`config.mk`:
```
export PLATFORM = ihp-sg13g2
export DESIGN_NAME = adder_arbiter
export DESIGN_NICKNAME = d
export VERILOG_FILES = /design/src/rtl/adder_arbiter.sv
export SDC_FILE = /design/constraint.sdc
export NUM_CORES = 1
export LEC_CHECK = 0
export ABC_CLOCK_PERIOD_IN_PS = 2000
export BUFFER_PORTS_ARGS = -buffer_cell sg13g2_buf_2
export CORE_UTILIZATION = 45
export CTS_CLUSTER_SIZE = 4
export DETAILED_ROUTE_END_ITERATION = 7
export PLACE_DENSITY = 0.78
export SYNTH_ARGS = -nofsm -noshare
export SYNTH_HDL_FRONTEND = slang
export SYNTH_SLANG_ARGS = --single-unit
```
`constraint.sdc`:
```
create_clock -name clk -period 2 [get_ports clk]
set_input_delay 0.4 -clock clk [delete_from_list [all_inputs] [get_ports clk]]
set_output_delay 0.4 -clock clk [all_outputs]
set_load 0.05 [all_outputs]
```
`src/rtl/adder_arbiter.sv`:
```
// Two-requester arbiter in front of a single shared ripple-carry adder.
// Round-robin grant on conflict, one result held until the consumer takes it.

module ripple_adder #(
  parameter int unsigned WIDTH = 8
) (
  input  logic [WIDTH-1:0] a,
  input  logic [WIDTH-1:0] b,
  input  logic             cin,
  output logic [WIDTH-1:0] sum,
  output logic             overflow
);

  logic [WIDTH:0] carry;

  always_comb begin
    carry    = '0;
    sum      = '0;
    carry[0] = cin;
    for (int unsigned i = 0; i < WIDTH; i++) begin
      sum[i]     = a[i] ^ b[i] ^ carry[i];
      carry[i+1] = (a[i] & b[i]) | (carry[i] & (a[i] ^ b[i]));
    end
  end

  // Signed overflow: carry into the MSB differs from carry out of it.
  assign overflow = carry[WIDTH] ^ carry[WIDTH-1];

endmodule

module adder_arbiter #(
  parameter int unsigned WIDTH = 8
) (
  input  logic             clk,
  input  logic             reset_n,
  input  logic             req0_valid,
  input  logic [WIDTH-1:0] req0_a,
  input  logic [WIDTH-1:0] req0_b,
  input  logic             req0_cin,
  output logic             req0_ready,
  input  logic             req1_valid,
  input  logic [WIDTH-1:0] req1_a,
  input  logic [WIDTH-1:0] req1_b,
  input  logic             req1_cin,
  output logic             req1_ready,
  output logic             rsp_valid,
  input  logic             rsp_ready,
  output logic [WIDTH-1:0] rsp_sum,
  output logic             rsp_overflow,
  output logic             rsp_id
);

  typedef enum logic {IDLE, RESP} state_t;

  state_t           state;
  state_t           next_state;
  logic [WIDTH-1:0] op_a;
  logic [WIDTH-1:0] op_b;
  logic             op_cin;
  logic             last_grant;
  logic             grant_id;
  logic             accept;

  always_ff @(posedge clk or negedge reset_n) begin
    if (!reset_n) begin
      state      <= IDLE;
      op_a       <= '0;
      op_b       <= '0;
      op_cin     <= 1'b0;
      rsp_id     <= 1'b0;
      last_grant <= 1'b1;
    end else begin
      state <= next_state;
      if (accept) begin
        op_a       <= grant_id ? req1_a   : req0_a;
        op_b       <= grant_id ? req1_b   : req0_b;
        op_cin     <= grant_id ? req1_cin : req0_cin;
        rsp_id     <= grant_id;
        last_grant <= grant_id;
      end
    end
  end

  // Ready is gated by reset_n so both requesters see ready low throughout reset.
  always_comb begin
    next_state = state;
    req0_ready = 1'b0;
    req1_ready = 1'b0;
    rsp_valid  = 1'b0;
    accept     = 1'b0;
    grant_id   = (req0_valid && req1_valid) ? ~last_grant : req1_valid;
    case (state)
      IDLE: begin
        accept     = (req0_valid || req1_valid) && reset_n;
        req0_ready = accept && !grant_id;
        req1_ready = accept && grant_id;
        if (accept) next_state = RESP;
      end
      RESP: begin
        rsp_valid = 1'b1;
        if (rsp_ready) next_state = IDLE;
      end
      default: next_state = IDLE;
    endcase
  end

  ripple_adder #(.WIDTH(WIDTH)) u_adder (
    .a        (op_a),
    .b        (op_b),
    .cin      (op_cin),
    .sum      (rsp_sum),
    .overflow (rsp_overflow)
  );

endmodule

```
`ihp-sg13g2_excerpts/config.mk`:
```
# From ihp-sg13g2/config.mk (excerpt)
# The design's config.mk overrides what is set with ?=.
export DONT_USE_CELLS += \
sg13g2_lgcp_1 \
sg13g2_sighold \
sg13g2_slgcp_1 \
sg13g2_dfrbp_2
export CORE_MARGIN ?= 17.5
export PLACE_DENSITY ?= 0.65
export MIN_ROUTING_LAYER    ?= Metal2
export MAX_ROUTING_LAYER    ?= Metal5
```
`ihp-sg13g2_excerpts/tech.lef`:
```
# From ihp-sg13g2/lef/sg13g2_tech.lef (excerpt)
LAYER Metal2
  TYPE ROUTING ;
  DIRECTION VERTICAL ;
  PITCH 0.48 ;
  WIDTH 0.20 ;
END Metal2
LAYER Metal3
  TYPE ROUTING ;
  DIRECTION HORIZONTAL ;
  PITCH 0.42 ;
  WIDTH 0.20 ;
END Metal3
LAYER Metal4
  TYPE ROUTING ;
  DIRECTION VERTICAL ;
  PITCH 0.48 ;
  WIDTH 0.20 ;
END Metal4
LAYER Metal5
  TYPE ROUTING ;
  DIRECTION HORIZONTAL ;
  PITCH 0.42 ;
  WIDTH 0.20 ;
END Metal5
# From ihp-sg13g2/lef/sg13g2_stdcell.lef (excerpt)
SITE CoreSite
  CLASS CORE ;
  SIZE 0.48 BY 3.78 ;
END CoreSite
```
`ihp-sg13g2_excerpts/setRC.tcl`:
```
# From ihp-sg13g2/setRC.tcl (excerpt)
# kohm/um and pF/um, for estimates until the routed wires are extracted.
set_layer_rc -layer Metal2 -resistance 2.53519E-03 -capacitance 1.69121E-04
set_layer_rc -layer Metal3 -resistance 1.54329E-03 -capacitance 1.82832E-04
set_layer_rc -layer Metal4 -resistance 6.31424E-04 -capacitance 1.66454E-04
set_layer_rc -layer Metal5 -resistance 6.84051E-04 -capacitance 8.57431E-05
set_wire_rc -signal -resistance 2.07259E-03 -capacitance 1.73072E-04
set_wire_rc -clock -resistance 2.48603E-03 -capacitance 1.44812E-04
```
`ihp-sg13g2_excerpts/cells.lib`:
```
/* Excerpt of the cell library that the flow read, with its values unchanged. Cells: for some kinds
   of gate, the type with the most instances after synthesis (run 1). It also covers part of the
   worst setup path after layout (run 1). Delay tables are given for some arcs of that path, cut to
   the rows and columns near its slews and loads. Where several tables fit an arc's edges, the
   slowest sets its delay; tables that set no delay on this path are left out. Everything else is
   left out. */
/* ihp-sg13g2/lib/sg13g2_stdcell_typ_1p20V_25C.lib */
library (sg13g2_stdcell_typ_1p20V_25C) {
  delay_model : table_lookup;
  capacitive_load_unit (1,pf);
  leakage_power_unit : "1pW";
  time_unit : "1ns";
  voltage_unit : "1V";
  nom_temperature : 25;
  nom_voltage : 1.2;
  operating_conditions (sg13g2_stdcell_typ_1p20V_25C) {
    process : 1;
    temperature : 25;
    voltage : 1.2;
  }
  lu_table_template (TIMING_DELAY_7x7ds1) {
    variable_1 : input_net_transition;
    variable_2 : total_output_net_capacitance;
  }
  cell (sg13g2_a21oi_1) {
    area : 9.072;
    pin (Y) {
      direction : "output";
      function : "!((A1*A2)+B1)";
      max_capacitance : 0.3;
      timing () {
        related_pin : "A1";
        timing_sense : negative_unate;
        timing_type : combinational;
        cell_fall (TIMING_DELAY_7x7ds1) {
          index_1 ("0.0186, 0.0966, 0.174");
          index_2 ("0.001, 0.0234");
          values ( \
            "0.0394872, 0.134277", \
            "0.0686326, 0.176287", \
            "0.0868663, 0.213236" \
          );
        }
      }
      timing () {
        related_pin : "A2";
        timing_sense : negative_unate;
        timing_type : combinational;
        cell_rise (TIMING_DELAY_7x7ds1) {
          index_1 ("0.0186, 0.0966, 0.174");
          index_2 ("0.001, 0.0234, 0.039");
          values ( \
            "0.0549455, 0.186451, 0.276798", \
            "0.0831245, 0.219637, 0.310125", \
            "0.100136, 0.247476, 0.338835" \
          );
        }
      }
    }
    pin (A1) {
      direction : "input";
      capacitance : 0.00301392;
    }
    pin (A2) {
      direction : "input";
      capacitance : 0.00304949;
    }
    pin (B1) {
      direction : "input";
      capacitance : 0.00287829;
    }
  }
  cell (sg13g2_a22oi_1) {
    area : 10.8486;
    cell_leakage_power : 138.865;
    pin (Y) {
      direction : "output";
      function : "!((A1*A2)+(B1*B2))";
      max_capacitance : 0.3;
    }
    pin (A1) {
      direction : "input";
      capacitance : 0.00310361;
    }
    pin (A2) {
      direction : "input";
      capacitance : 0.00309569;
    }
    pin (B1) {
      direction : "input";
      capacitance : 0.00303787;
    }
    pin (B2) {
      direction : "input";
      capacitance : 0.00301539;
    }
  }
  cell (sg13g2_buf_2) {
    area : 9.072;
    pin (X) {
      direction : "output";
      function : "A";
      max_capacitance : 0.6;
      timing () {
        related_pin : "A";
        timing_sense : positive_unate;
        timing_type : combinational;
        cell_fall (TIMING_DELAY_7x7ds1) {
          index_1 ("0.0186, 0.0966");
          index_2 ("0.001, 0.0468, 0.078");
          values ( \
            "0.0610477, 0.122568, 0.157706", \
            "0.0973287, 0.160149, 0.195372" \
          );
        }
      }
    }
    pin (A) {
      direction : "input";
      capacitance : 0.00261926;
    }
  }
  cell (sg13g2_dfrbpq_1) {
    area : 48.9888;
    cell_leakage_power : 510.516;
    pin (Q) {
      direction : "output";
      function : "IQ";
      max_capacitance : 0.3;
      timing () {
        related_pin : "CLK";
        timing_sense : non_unate;
        timing_type : rising_edge;
        cell_rise (TIMING_DELAY_7x7ds1) {
          index_1 ("0.0186, 0.0966, 0.174");
          index_2 ("0.0234, 0.039");
          values ( \
            "0.221556, 0.264872", \
            "0.259702, 0.303134", \
            "0.28525, 0.328671" \
          );
        }
      }
    }
    pin (CLK) {
      direction : "input";
      capacitance : 0.00276968;
    }
    pin (D) {
      direction : "input";
      capacitance : 0.00141962;
    }
    pin (RESET_B) {
      direction : "input";
      capacitance : 0.00508666;
    }
    ff (IQ,IQN) {
      clear : "RESET_B'";
      clocked_on : "CLK";
      next_state : "D";
    }
  }
  cell (sg13g2_nand2_1) {
    area : 7.2576;
    cell_leakage_power : 81.2456;
    pin (Y) {
      direction : "output";
      function : "!(A*B)";
      max_capacitance : 0.3;
    }
    pin (A) {
      direction : "input";
      capacitance : 0.00288593;
    }
    pin (B) {
      direction : "input";
      capacitance : 0.00297812;
    }
  }
  cell (sg13g2_nand2b_1) {
    area : 9.072;
    pin (Y) {
      direction : "output";
      function : "!(!A_N*B)";
      max_capacitance : 0.3;
      timing () {
        related_pin : "B";
        timing_sense : negative_unate;
        timing_type : combinational;
        cell_fall (TIMING_DELAY_7x7ds1) {
          index_1 ("0.0966, 0.174, 0.3294");
          index_2 ("0.001, 0.0234");
          values ( \
            "0.0611691, 0.167966", \
            "0.0754259, 0.198831", \
            "0.0940075, 0.24977" \
          );
        }
      }
    }
    pin (A_N) {
      direction : "input";
      capacitance : 0.00224218;
    }
    pin (B) {
      direction : "input";
      capacitance : 0.00302537;
    }
  }
  cell (sg13g2_nor2_1) {
    area : 7.2576;
    cell_leakage_power : 82.9235;
    pin (Y) {
      direction : "output";
      function : "!(A+B)";
      max_capacitance : 0.3;
    }
    pin (A) {
      direction : "input";
      capacitance : 0.00304068;
    }
    pin (B) {
      direction : "input";
      capacitance : 0.00291906;
    }
  }
  cell (sg13g2_o21ai_1) {
    area : 9.072;
    pin (Y) {
      direction : "output";
      function : "!((A1+A2)*B1)";
      max_capacitance : 0.3;
      timing () {
        related_pin : "A2";
        timing_sense : negative_unate;
        timing_type : combinational;
        cell_rise (TIMING_DELAY_7x7ds1) {
          index_1 ("0.0186, 0.0966, 0.174");
          index_2 ("0.001, 0.0234, 0.039");
          values ( \
            "0.0584838, 0.216364, 0.323736", \
            "0.0878974, 0.251992, 0.359716", \
            "0.108542, 0.286795, 0.394957" \
          );
        }
      }
    }
    pin (A1) {
      direction : "input";
      capacitance : 0.00337155;
    }
    pin (A2) {
      direction : "input";
      capacitance : 0.0033406;
    }
    pin (B1) {
      direction : "input";
      capacitance : 0.00320963;
    }
  }
  cell (sg13g2_xnor2_1) {
    area : 14.5152;
    cell_leakage_power : 194.767;
    pin (Y) {
      direction : "output";
      function : "!(A^B)";
      max_capacitance : 0.3;
      timing () {
        related_pin : "B";
        timing_sense : positive_unate;
        timing_type : combinational;
        when : "A";
        cell_fall (TIMING_DELAY_7x7ds1) {
          index_1 ("0.0186, 0.0966");
          index_2 ("0.001, 0.0234");
          values ( \
            "0.0719399, 0.16319", \
            "0.103958, 0.197621" \
          );
        }
      }
    }
    pin (A) {
      direction : "input";
      capacitance : 0.00562179;
    }
    pin (B) {
      direction : "input";
      capacitance : 0.00508831;
    }
  }
}
```
---- The excerpt's cells in the synthesized netlist (run 1) ----
instances and area
  library cell                   count  area of all instances (µm²)
  nand2_1                        35     254.0
  dfrbpq_1                       20     979.8
  a22oi_1                        19     206.1
  xnor2_1                        11     159.7
  nor2_1                         9      65.3
  a21oi_1                        6      54.4
  o21ai_1                        6      54.4
  buf_2                          1      9.1
  nand2b_1                       1      9.1
  types not in the excerpt (16)  34     379.2
  all cells                      142    2171.1

---- Cell delays on the worst setup path of the routed design (run 1) ----
Loads are pin plus wire capacitance. Wire resistance can move a delay away from a plain table lookup.
launch
  path kind ............................... register to output
  launch clock arrival .................... 0.1883 ns
arcs
  library cell  pins      edge in and out  wire delay to the input (ns)  input transition (ns)  fanout  load (pF)  cell delay (ns)
  dfrbpq_1      CLK -> Q  rise -> rise     0.0000                        0.0512                 6       0.0284     0.2511
  a21oi_1       A1 -> Y   rise -> fall     0.0003                        0.1207                 2       0.0083     0.1114
  o21ai_1       A2 -> Y   fall -> rise     0.0001                        0.0802                 2       0.0102     0.1482
  nand2b_1      B -> Y    rise -> fall     0.0001                        0.1357                 2       0.0129     0.1293
  a21oi_1       A2 -> Y   fall -> rise     0.0001                        0.0964                 2       0.0115     0.1470
  a21oi_1       A1 -> Y   rise -> fall     0.0001                        0.1213                 1       0.0062     0.1009
  xnor2_1       B -> Y    fall -> fall     0.0001                        0.0703                 1       0.0032     0.1024
  buf_2         A -> X    fall -> fall     0.0000                        0.0442                 1       0.0527     0.1410
at the end point
  arrival ................................. 1.3211 ns
  data required time ...................... 1.6000 ns
  slack ................................... 0.2789 ns

==> summary.md, run 1 <==
| Metric | Value |
|---|---|
| First-pass GRT wire length | `between 7000 and 8000 um` |
| Final hold violations | `0` |
| Most common library cells after synthesis | `nand2_1 (35), dfrbpq_1 (20), a22oi_1 (19)` |
| RSZ-0062 raised after global routing | `no` |
| Top FF cell, synth | `dfrbpq_1` |
| I/O pins | `52` |
| Site Rows | `18` |
| Slew margin rel. | `87.5%` |
| Post-route ant nets | `0` |
| Arrival @ worst endpoint | `approximately 1.3 ns` |
| Hold Path Class | `flip-flop to flip-flop` |
| Layout Cells excl Fill | `202` |
| CORE AREA | `4700 sq um` |
| Worst path cell trace | `a21oi_1 -> o21ai_1 -> nand2b_1 -> a21oi_1 -> a21oi_1 -> xnor2_1 -> buf_2` |
| Critical-path top delay cell | `dfrbpq_1` |
| Status | `finished clean` |
| Distinct cells, synth | `25` |
| Cell Pwr Density | `between 600 and 700 nW/um^2` |
| Utilization after layout | `~57%` |
| Die area | `10900 sq um` |
| H-tree Lvls | `2` |
| Clock Latency Late Sink | `0.19 ns` |
| Share of layout cells above drive strength 1 | `30.2%` |
| Pre-antenna DRT Iters | `4` |
| Die Ht | `104 um` |
| Number of fill cells | `between 200 and 300` |
| Cts hold-fix bufs | `0` |
| Clock sink count | `20` |
| Most frequent cell after synthesis | `nand2_1` |
| Tap Count | `0` |
| Final setup vio count | `0` |
| DP HPWL | `4090 um` |
| Clock tree root driver cell | `buf_2` |
| Cts bufs inserted | `5` |
| Post-CTS sizing | `0` |
| Ranking of synthesized cells by area | `dfrbpq_1 (45%), nand2_1 (12%), a22oi_1 (9.5%)` |
| Vias in the first global route | `roughly 1200` |
| Startpoint types | `flip-flop` |
| Via Count | `~1100` |
| Final WL | `approximately 4800 um` |
| Gpl congestion | `between 0.4 and 0.5` |
| Max Transition Viols Final | `0` |
| Crit Path Class | `flip-flop to primary output` |
| N_diodes | `0` |
| DR vias/cell | `5.53` |
| Max-fanout violation count | `0` |
| Leakage | `about 140 nW` |
| Crit path time final | `1.72 ns` |
| Max-Cap Viols | `0` |
| Peak supply drop | `5010 uV` |
| Syn. warnings | `1` |
| TNS Setup | `0 ns` |
| CTS tree | `built` |
| CP most frequent cell | `a21oi_1` |
| Drt wl/cell | `23.7 um` |
| CP Capture Type | `primary output` |
| Port Buffers | `a little over 50` |
| Seq cells post-synth | `20` |
| Area post-placement | `2640 sq um` |
| Post-synth top area cell | `dfrbpq_1` |
| # nets final | `approximately 240` |
| Worst clock skew | `0.00648 ns` |
| Max FO, Critical Path | `6` |
| Die X | `104 um` |
| Fmax | `581 MHz` |
| Avg Cell Area, Syn | `between 15 and 20 sq um` |
| Period utilisation layout | `86.1%` |
| Pwr Total | `0.00167 W` |
| Slew @ Worst Pin | `0.314 ns` |
| Clk slew on worst S/H paths | `around 0.060 ns` |
| Max Root-Sink Buffers | `2` |
| Design area | `2680 sq um` |
| Largest net degree at the start of global routing | `9` |
| Seq/Total Area, Yosys | `between 40% and 50%` |
| Req. time, crit path | `1.60 ns` |
| Grt total ovfl | `0` |
| Gr usage total | `6.41%` |
| Syn Nets | `181` |
| Critical Path Max Stage Delay | `0.25 ns` |
| Placed Cells incl. Taps | `197` |
| Post-Syn Area | `between 2000 and 2500 sq um` |
| Initial DRC count | `between 50 and 60` |
| Initial Util | `46.2%` |
| Post-synth top area share | `45.1%` |
| Layout overhead on the synthesized area | `23.6%` |
| Setup Fix Bufs, Post-CTS | `0` |
| DRC viols | `0` |
| Antenna violations before repair | `0` |
| Synthesized instance count | `142` |
==> metal layers <==
layer,part of all wire [%],vias up,wire length (um),GRT usage [%]
Metal1,-,619,-,-
Metal2,65,480,3100,19.6
Metal3,34,18,1620,7.65
Metal4,1.3,0,60,0
Metal5,0,-,0,0
==> cells in the final DEF (no fill, tap or decap) <==
cell type	instances
nor2_2	2
and2_1	3
a22oi_1	19
inv_1	5
nand3_1	1
nand2_1	35
xor2_1	5
a21oi_2	2
buf_1	9
o21ai_1	6
dfrbpq_1	20
nor3_2	1
nor3_1	2
or2_1	3
nand2b_1	1
nor2b_1	1
mux2_1	1
nand3b_1	1
xnor2_1	11
a21o_1	3
nor2_1	9
a21oi_1	6
buf_2	56
==> through the flow <==
step                hold slack, ns  setup slack (ns)
floorplan                    0.293             0.520
global placement             0.299             0.438
detailed placement           0.306             0.335
CTS                          0.323             0.262
global route                 0.334             0.128
finish                       0.322             0.279
==> worst max-delay path, delay by kind of cell (launching register included) <==
kind	cells	cell delay (ns)
buffers and inverters	1	0.14
flip-flops	1	0.25
XOR/XNOR	1	0.10
AO/OA/AOI/OAI	4	0.51
AND/OR/NAND/NOR	1	0.13
==> where the power goes <==
group | internal (W) | switching [W]
logic | 0.000284 | 0.000510
clock network | 0.0000497 | 0.0000808
registers | 0.000673 | 0.0000750
==> flip-flops by register name (all words and copies together), names as in the netlist <==
register and count:
last_grant 1, op_a 8, op_b 8, op_cin 1, rsp_id 1, state 1
==> area by class of cell <==
class	count	area, sq um	area share [%]
Clock buffer	5	45.4	1.69
Multi-Input combinational cell	112	1100	41.1
Inverter	5	27.2	1.01
Sequential cell	20	980	36.5
Timing Repair Buffer	60	528	19.7
==> cells by family after synthesis <==
family / count (synthesis) / share of synthesized area, %
buffers and inverters: 10 / 4.09
flip-flops: 20 / 45.1
multiplexers: 1 / 0.836
XOR/XNOR: 16 / 10.7
AO/OA/AOI/OAI: 36 / 17.6
AND/OR/NAND/NOR: 59 / 21.6
==> final timing paths <==
path,cells after the start,end,start,slack [ns]
min in group asynchronous,1,state$_DFF_PN0_,reset_n,0.39
setup / recovery,7,rsp_sum[4],op_a[0]$_DFFE_PN0P_,0.28
hold reg to reg,1,last_grant$_DFFE_PN1P_,last_grant$_DFFE_PN1P_,0.32
setup reg to reg,7,op_b[4]$_DFFE_PN0P_,state$_DFF_PN0_,0.65
hold / removal,1,last_grant$_DFFE_PN1P_,last_grant$_DFFE_PN1P_,0.32
max in group asynchronous,3,op_cin$_DFFE_PN0P_,reset_n,1.19
No activity file was read; power rests on OpenSTA's default activity.
==> run 2, diff against run 1 <==
ABC_AREA = 1   (was default)
CORE_MARGIN = 20   (was default)
PLACE_DENSITY = 0.79   (was 0.78)
==> run 2 against run 1 <==
Synthesized area down 3.3%. Via count up 2.2%. Worst hold slack worse by 0.011 ns. Clock power about the same. Combinational power down 4.2%. Largest cell class unchanged.
==> summary.md, run 2 <==
| Metric | Value |
|---|---|
| Grt Metal2 use | `18.0% (was 19.6%)` |
| CORE AREA | `4380 sq um (was 4700 sq um)` |
| Seq cells post-synth | `20 (unchanged)` |
| Pre-antenna DRT Iters | `4 (unchanged)` |
| Crit Path Class | `flip-flop to primary output (unchanged)` |
| Gr usage total | `6.16% (was 6.41%)` |
| Top FF cell, synth | `dfrbpq_1 (unchanged)` |
| Largest regs | `op_a x8, op_b x8 (unchanged)` |
| Die Ht | `108 um (was 104 um)` |
| I/O pins | `52 (unchanged)` |
| Post-route ant nets | `0 (unchanged)` |
| Clock tree root driver cell | `buf_2 (unchanged)` |
| Initial DRC count | `63 (was 59)` |
| Number of fill cells | `258 (was 279)` |
| First-pass GRT wire length | `7900 um (was 7530 um)` |
| Cell Pwr Density | `611 nW/um^2 (was 624 nW/um^2)` |
| GRT busiest layer | `Metal2 (unchanged)` |
| Share of layout cells above drive strength 1 | `32.9% (was 30.2%)` |
| Metal4 GRT Util | `0.162% (was 0%)` |
| Clock sink count | `20 (unchanged)` |
| Wire length on Metal3 | `1810 um (was 1620 um)` |
| Avg Cell Area, Syn | `14.1 sq um (was 15.3 sq um)` |
| Syn. warnings | `1 (unchanged)` |
| Post-Syn Area | `2100 sq um (was 2170 sq um)` |
| Share of power burned in registers | `44.6% (was 44.7%)` |
| Max-Cap Viols | `0 (unchanged)` |
| Arrival @ worst endpoint | `1.42 ns (was 1.32 ns)` |
| TNS Setup | `0 ns (unchanged)` |
| Largest net degree at the start of global routing | `9 (unchanged)` |
| Worst Hold Depth | `2 (was 1)` |
| Max Root-Sink Buffers | `2 (unchanged)` |
| Max Transition Viols Final | `0 (unchanged)` |
| Via Count | `1142 (was 1117)` |
| Distinct cells, synth | `16 (was 25)` |
| Final hold violations | `0 (unchanged)` |
| Pre-CTS setup slack | `0.382 ns (was 0.335 ns)` |
| Vias in the first global route | `1196 (was 1168)` |
| Max FO, Critical Path | `3 (was 6)` |
| Initial Util | `48.0% (was 46.2%)` |
| Wl on Metal2 | `2960 um (was 3100 um)` |
| GR Util Metal3 | `7.92% (was 7.65%)` |
| DR vias/cell | `5.44 (was 5.53)` |
| Site Rows | `17 (was 18)` |
| Antenna violations before repair | `0 (unchanged)` |
| Post-synth top area cell | `dfrbpq_1 (unchanged)` |
| Die X | `108 um (was 104 um)` |
| Max-fanout violation count | `0 (unchanged)` |
| Layout overhead on the synthesized area | `25.9% (was 23.6%)` |
| Tap Count | `0 (unchanged)` |
| CP Capture Type | `primary output (unchanged)` |
| Seq/Total Area, Yosys | `46.6% (was 45.1%)` |
| Clk slew on worst S/H paths | `0.06 ns (about the same)` |
| Multi-input gate area | `1010 sq um (was 1100 sq um)` |
| Crit path time final | `1.82 ns (was 1.72 ns)` |
| CTS tree | `built (unchanged)` |
| Final setup vio count | `0 (unchanged)` |
| Sw frac | `39.7% (was 39.8%)` |
| Grt total ovfl | `0 (unchanged)` |
| Leakage | `121 nW (was 137 nW)` |
| Clock Latency Late Sink | `0.19 ns (about the same)` |
| Reg area | `980 sq um (unchanged)` |
| Layout Cells excl Fill | `210 (was 202)` |
| DRC viols | `0 (unchanged)` |
| Ranking of synthesized cells by area | `dfrbpq_1 (47%), nand2_1 (17%), xor2_1 (8.3%) (was dfrbpq_1 (45%), nand2_1 (12%), a22oi_1 (9.5%))` |
| Fmax | `549 MHz (was 581 MHz)` |
| Final WL | `4960 um (was 4780 um)` |
| NetSw | `0.000640 W (was 0.000666 W)` |
| # nets final | `251 (was 243)` |
| Area post-placement | `2590 sq um (was 2640 sq um)` |
| Most frequent cell after synthesis | `nand2_1 (unchanged)` |
| Cts hold-fix bufs | `0 (unchanged)` |
| Design area | `2650 sq um (was 2680 sq um)` |
| Cts bufs inserted | `5 (unchanged)` |
| Post-CTS sizing | `0 (unchanged)` |
| Placed Cells incl. Taps | `204 (was 197)` |
| Syn Nets | `188 (was 181)` |
| Port Buffers | `51 (unchanged)` |
| Drt wl/cell | `23.6 um (was 23.7 um)` |
| Die area | `11700 sq um (was 10900 sq um)` |
| DR WL Metal4 | `195 um (was 60 um)` |
| DP HPWL | `4160 um (was 4090 um)` |
| Req. time, crit path | `1.60 ns (about the same)` |
| Most common library cells after synthesis | `nand2_1 (50), dfrbpq_1 (20), nand3_1 (14) (was nand2_1 (35), dfrbpq_1 (20), a22oi_1 (19))` |
| Commonest non-fill, non-tap cell in the layout | `buf_2 (unchanged)` |
| Post-synth top area share | `46.6% (was 45.1%)` |
| Setup WS post-layout | `0.178 ns (was 0.279 ns)` |
| Worst clock skew | `0.00171 ns (was 0.00648 ns)` |
| Startpoint types | `flip-flop (unchanged)` |
| Commonest non-fill, non-tap cells in the layout | `buf_2 (56), nand2_1 (50), dfrbpq_1 (20), nand3_1 (14), inv_1 (13) (was buf_2 (56), nand2_1 (35), dfrbpq_1 (20), a22oi_1 (19), xnor2_1 (11))` |
| Slew margin rel. | `91.3% (was 87.5%)` |
| Register-to-Register Path Depth | `8 (was 7)` |
| Synthesized instance count | `149 (was 142)` |
| Hold Path Class | `flip-flop to flip-flop (unchanged)` |
| H-tree Lvls | `2 (unchanged)` |
| N_diodes | `0 (unchanged)` |
| RSZ-0062 raised after global routing | `no (unchanged)` |
| Status | `finished clean (unchanged)` |
| Internal cell power | `0.000974 W (was 0.00101 W)` |
| Peak supply drop | `4060 uV (was 5010 uV)` |
| Period utilisation layout | `91.1% (was 86.1%)` |
| Combinational Power Share | `47.1% (was 47.5%)` |
| Clk network pwr share | `8.2% (was 7.8%)` |
| Slew @ Worst Pin | `0.218 ns (was 0.314 ns)` |
| Gpl congestion | `0.532 (was 0.496)` |
run 2: cell types whose count changed after synthesis, moves of 3 or more:
cell	delta
and2_1	-3
a22oi_1	-14
nor2_1	-6
xor2_1	+7
or2_1	-3
nand2_1	+15
nand2_2	+11
nand3_1	+13
buf_1	+3
a21oi_1	-3
inv_1	+8
xnor2_1	-10
run 2: path summary, 6_finish.rpt:
path                       slack (ns)                     end                    from
max                              0.18              rsp_sum[7]     op_a[0]$_DFFE_PN0P_
min                              0.31  last_grant$_DFFE_PN1P_  last_grant$_DFFE_PN1P_
max reg2reg                      0.81     op_a[7]$_DFFE_PN0P_         state$_DFF_PN0_
min reg2reg                      0.31  last_grant$_DFFE_PN1P_  last_grant$_DFFE_PN1P_
max in group asynchronous        0.87     op_a[0]$_DFFE_PN0P_                 reset_n
min in group asynchronous        0.62      rsp_id$_DFFE_PN0P_                 reset_n
run 2: power groups by stage:
stage               sequential [W]  combinational [W]  clock [W]
floorplan                 0.000730           0.000545          0
global placement          0.000725           0.000752          0
detailed placement        0.000729           0.000763          0
CTS                       0.000721           0.000765   0.000138
global route              0.000729           0.000822   0.000153
finish                    0.000721           0.000761   0.000133
run 2: kinds of logic after synthesis:
family / Yosys count / share of synthesized area (%)
and+or+nand+nor: 81 / 31.4
DFF: 20 / 46.6
buffers and inverters: 19 / 5.44
AOI/OAI and AO/OA: 16 / 7.50
xor gates and xnor gates: 13 / 8.98
run 2: critical path, stage by stage, from the launching register on:
cell and delay [ns]:
dfrbpq_1 0.22, nor2_2 0.05, o21ai_1 0.12, nand2_1 0.08, nand2_2 0.05, nand2_2 0.05, nand2_2 0.04, nand2_2 0.05
nand2_2 0.05, nand2_2 0.05, nand2_2 0.04, nand2_2 0.05, nand2_2 0.05, nand2_2 0.06, nand2_2 0.04, nand2_1 0.05
nand2_1 0.03, buf_2 0.15
run 2: timing repair:
item	in CTS	in global routing
hold endpoints to repair	0	0
setup buffers	0	1
endpoints found under the setup margin	0	2
run 2: metrics by stage:
stage / total power (W) / hold WS, ns / utilization [%]
2_1_floorplan: 0.00128 / 0.278 / -
3_3_place_gp: 0.00148 / 0.297 / 59.2
3_5_place_dp: 0.00149 / 0.296 / 59.2
4_1_cts: 0.00162 / 0.313 / 60.2
5_1_grt: 0.00170 / 0.330 / 60.4
6_report: 0.00162 / 0.311 / 60.4
run 2: per-layer routing:
layer   share of wire (%)  vias to the layer above
Metal1                  -                      607
Metal5                  0                        -
Metal4                3.9                        0
Metal2                 60                      504
Metal3                 36                       31
run 2: cell type report:
cell class	instances	share of cell area, %
Timing Repair Buffer	61	20.2
Multi-Input combinational cell	110	38.1
Inverter	14	2.95
Clock buffer	5	1.71
Sequential cell	20	37.0
==> run 3, diff against run 2 <==
CORE_MARGIN = 30   (was 20)
==> run 3 against run 2 <==
Final cell count is the same. Worst hold slack gained 0.0092 ns. Clock-buffer cell count is the same. First-iteration DRC count shrank 40%. Sequential share of layout area shrank 0.076 points. Clock power shrank 3%. Critical path depth is the same. Cell area grew 0.21%. Register-to-register slack lost 0.02 ns. Non-clock buffer count is the same. Utilization shrank 2.8 points. Largest cell class unchanged. Largest power group unchanged. Highest routed layer unchanged.
==> summary.md, run 3 (synthesis gave the netlist of run 2 again) <==
| Metric | Value |
|---|---|
| Req. time, crit path | `1.60 ns (about the same)` |
| DP HPWL | `4240 um (was 4160 um)` |
| CORE AREA | `4600 sq um (was 4380 sq um)` |
| CP most frequent cell | `nand2_2 (unchanged)` |
| Area post-placement | `2590 sq um (unchanged)` |
| Crit Path Class | `flip-flop to primary output (unchanged)` |
| Crit path time final | `1.83 ns (was 1.82 ns)` |
| Pwr Total | `0.00161 W (was 0.00162 W)` |
| DR vias/cell | `5.06 (was 5.44)` |
| Antenna violations before repair | `0 (unchanged)` |
| Largest net degree at the start of global routing | `9 (unchanged)` |
| Max Root-Sink Buffers | `2 (unchanged)` |
| Max FO, Critical Path | `3 (unchanged)` |
| Die X | `128 um (was 108 um)` |
| Largest regs | `op_a x8, op_b x8 (unchanged)` |
| Post-route ant nets | `0 (unchanged)` |
| Leakage | `135 nW (was 121 nW)` |
| Tap Count | `0 (unchanged)` |
| Status | `finished clean (unchanged)` |
| Port Buffers | `51 (unchanged)` |
| Vias in the first global route | `1145 (was 1196)` |
| Max-Cap Viols | `0 (unchanged)` |
| Wire length on Metal3 | `1950 um (was 1810 um)` |
| DR WL Metal4 | `42 um (was 195 um)` |
| Slew @ Worst Pin | `0.262 ns (was 0.218 ns)` |
| Commonest non-fill, non-tap cells in the layout | `buf_2 (55), nand2_1 (50), dfrbpq_1 (20), nand3_1 (14), inv_1 (13) (was buf_2 (56), nand2_1 (50), dfrbpq_1 (20), nand3_1 (14), inv_1 (13))` |
| Utilization after layout | `57.6% (was 60.4%)` |
| Initial DRC count | `38 (was 63)` |
| Cts hold-fix bufs | `0 (unchanged)` |
| Critical Path Max Stage Delay | `0.21 ns (was 0.22 ns)` |
| Startpoint types | `flip-flop (unchanged)` |
| Max-fanout violation count | `0 (unchanged)` |
| Worst clock skew | `0.00519 ns (was 0.00171 ns)` |
| I/O pins | `52 (unchanged)` |
| Clock Latency Late Sink | `0.19 ns (about the same)` |
| CP Capture Type | `primary output (unchanged)` |
| Cell Pwr Density | `608 nW/um^2 (was 611 nW/um^2)` |
| Design area | `2650 sq um (about the same)` |
| CTS tree | `built (unchanged)` |
| Wl on Metal2 | `2940 um (was 2960 um)` |
| Site Rows | `18 (was 17)` |
| Gr usage total | `4.33% (was 6.16%)` |
| H-tree Lvls | `2 (unchanged)` |
| N_diodes | `0 (unchanged)` |
| Share of layout cells above drive strength 1 | `32.9% (unchanged)` |
| Period utilisation layout | `91.3% (was 91.1%)` |
| Via Count | `1063 (was 1142)` |
| Pre-antenna DRT Iters | `4 (unchanged)` |
| Clk slew on worst S/H paths | `0.05 ns (was 0.06 ns)` |
| Fmax | `548 MHz (was 549 MHz)` |
| Die area | `16500 sq um (was 11700 sq um)` |
| Drt wl/cell | `23.5 um (was 23.6 um)` |
| Hold Path Class | `flip-flop to flip-flop (unchanged)` |
| Final hold violations | `0 (unchanged)` |
| Cts bufs inserted | `5 (unchanged)` |
| # nets final | `251 (unchanged)` |
| Final setup vio count | `0 (unchanged)` |
| Grt total ovfl | `0 (unchanged)` |
| Final WL | `4930 um (was 4960 um)` |
| Initial Util | `45.6% (was 48.0%)` |
| Peak supply drop | `4530 uV (was 4060 uV)` |
| Worst path cell trace | `nor2_2 -> o21ai_1 -> nand2_1 -> nand2_2 -> nand2_2 -> nand2_2 -> nand2_2 -> nand2_2 -> nand2_2 -> nand2_2 -> nand2_2 -> nand2_2 -> nand2_2 -> nand2_2 -> nand2_1 -> nand2_1 -> buf_2 (unchanged)` |
| Die Ht | `128 um (was 108 um)` |
| Gpl congestion | `0.525 (was 0.532)` |
| Critical-path top delay cell | `dfrbpq_1 (unchanged)` |
| Max Transition Viols Final | `0 (unchanged)` |
| Clock sink count | `20 (unchanged)` |
| Commonest non-fill, non-tap cell in the layout | `buf_2 (unchanged)` |
| Clock tree root driver cell | `buf_2 (unchanged)` |
| Slew margin rel. | `89.5% (was 91.3%)` |
| Layout overhead on the synthesized area | `26.2% (was 25.9%)` |
| Arrival @ worst endpoint | `1.43 ns (was 1.42 ns)` |
| First-pass GRT wire length | `7520 um (was 7900 um)` |
| DRC viols | `0 (unchanged)` |
run 3: cell types whose count changed in the layout (fill, tap and decap cells not counted):
cell	change
buf_4	+1
buf_2	-1
run 3: timing repair:
item,in CTS,in global routing
hold endpoints to repair,0,0
setup buffers,0,1
resized for setup,0,1
setup endpoints to repair,0,2
run 3: stage by stage:
stage | std cells | TNS [ns] | hold slack, ns | worst slack, ns
3_5_place_dp | 204 | 0 | 0.302 | 0.348
3_3_place_gp | 204 | 0 | 0.300 | 0.391
2_1_floorplan | 149 | 0 | 0.278 | 0.428
4_1_cts | 209 | 0 | 0.318 | 0.123
5_1_grt | 210 | -0.00603 | 0.322 | -0.00603
6_report | 210 | 0 | 0.320 | 0.174
run 3: layout make-up:
type / count / area (sq um)
Inverter: 14 / 78.0
Timing Repair Buffer: 61 / 541
Clock buffer: 5 / 45.4
Multi-Input combinational cell: 110 / 1010
Sequential cell: 20 / 980
Fill cell: 272 / 1950
run 3: final timing paths:
check	startpoint	to	slack, ns	cells past startpoint
setup / recovery	op_a[0]$_DFFE_PN0P_	rsp_sum[7]	0.17	17
hold / removal	state$_DFF_PN0_	state$_DFF_PN0_	0.32	2
setup reg to reg	state$_DFF_PN0_	op_a[6]$_DFFE_PN0P_	0.79	9
hold reg to reg	state$_DFF_PN0_	state$_DFF_PN0_	0.32	2
max in group asynchronous	reset_n	op_a[3]$_DFFE_PN0P_	1.16	3
min in group asynchronous	reset_n	op_cin$_DFFE_PN0P_	0.43	1
run 3: metal layers:
| layer | GRT usage (%) | up-vias | part of all wire (%) |
|---|---|---|---|
| Metal1 | - | 610 | - |
| Metal2 | 11.8 | 441 | 60 |
| Metal3 | 6.17 | 12 | 39 |
| Metal4 | 0 | 0 | 0.85 |
| Metal5 | 0 | - | 0 |
run 3: critical path: cells and delay by family (launching register included):
kind | cells | cell delay, ns
flops | 1 | 0.21
compound gates | 1 | 0.13
buf+inv | 1 | 0.14
simple gates | 15 | 0.75
run 3: where the power goes:
part	switching, W	total, W	internal, W
logic	0.000502	0.000761	0.000259
clock network	0.0000795	0.000129	0.0000496
registers	0.0000502	0.000721	0.000670
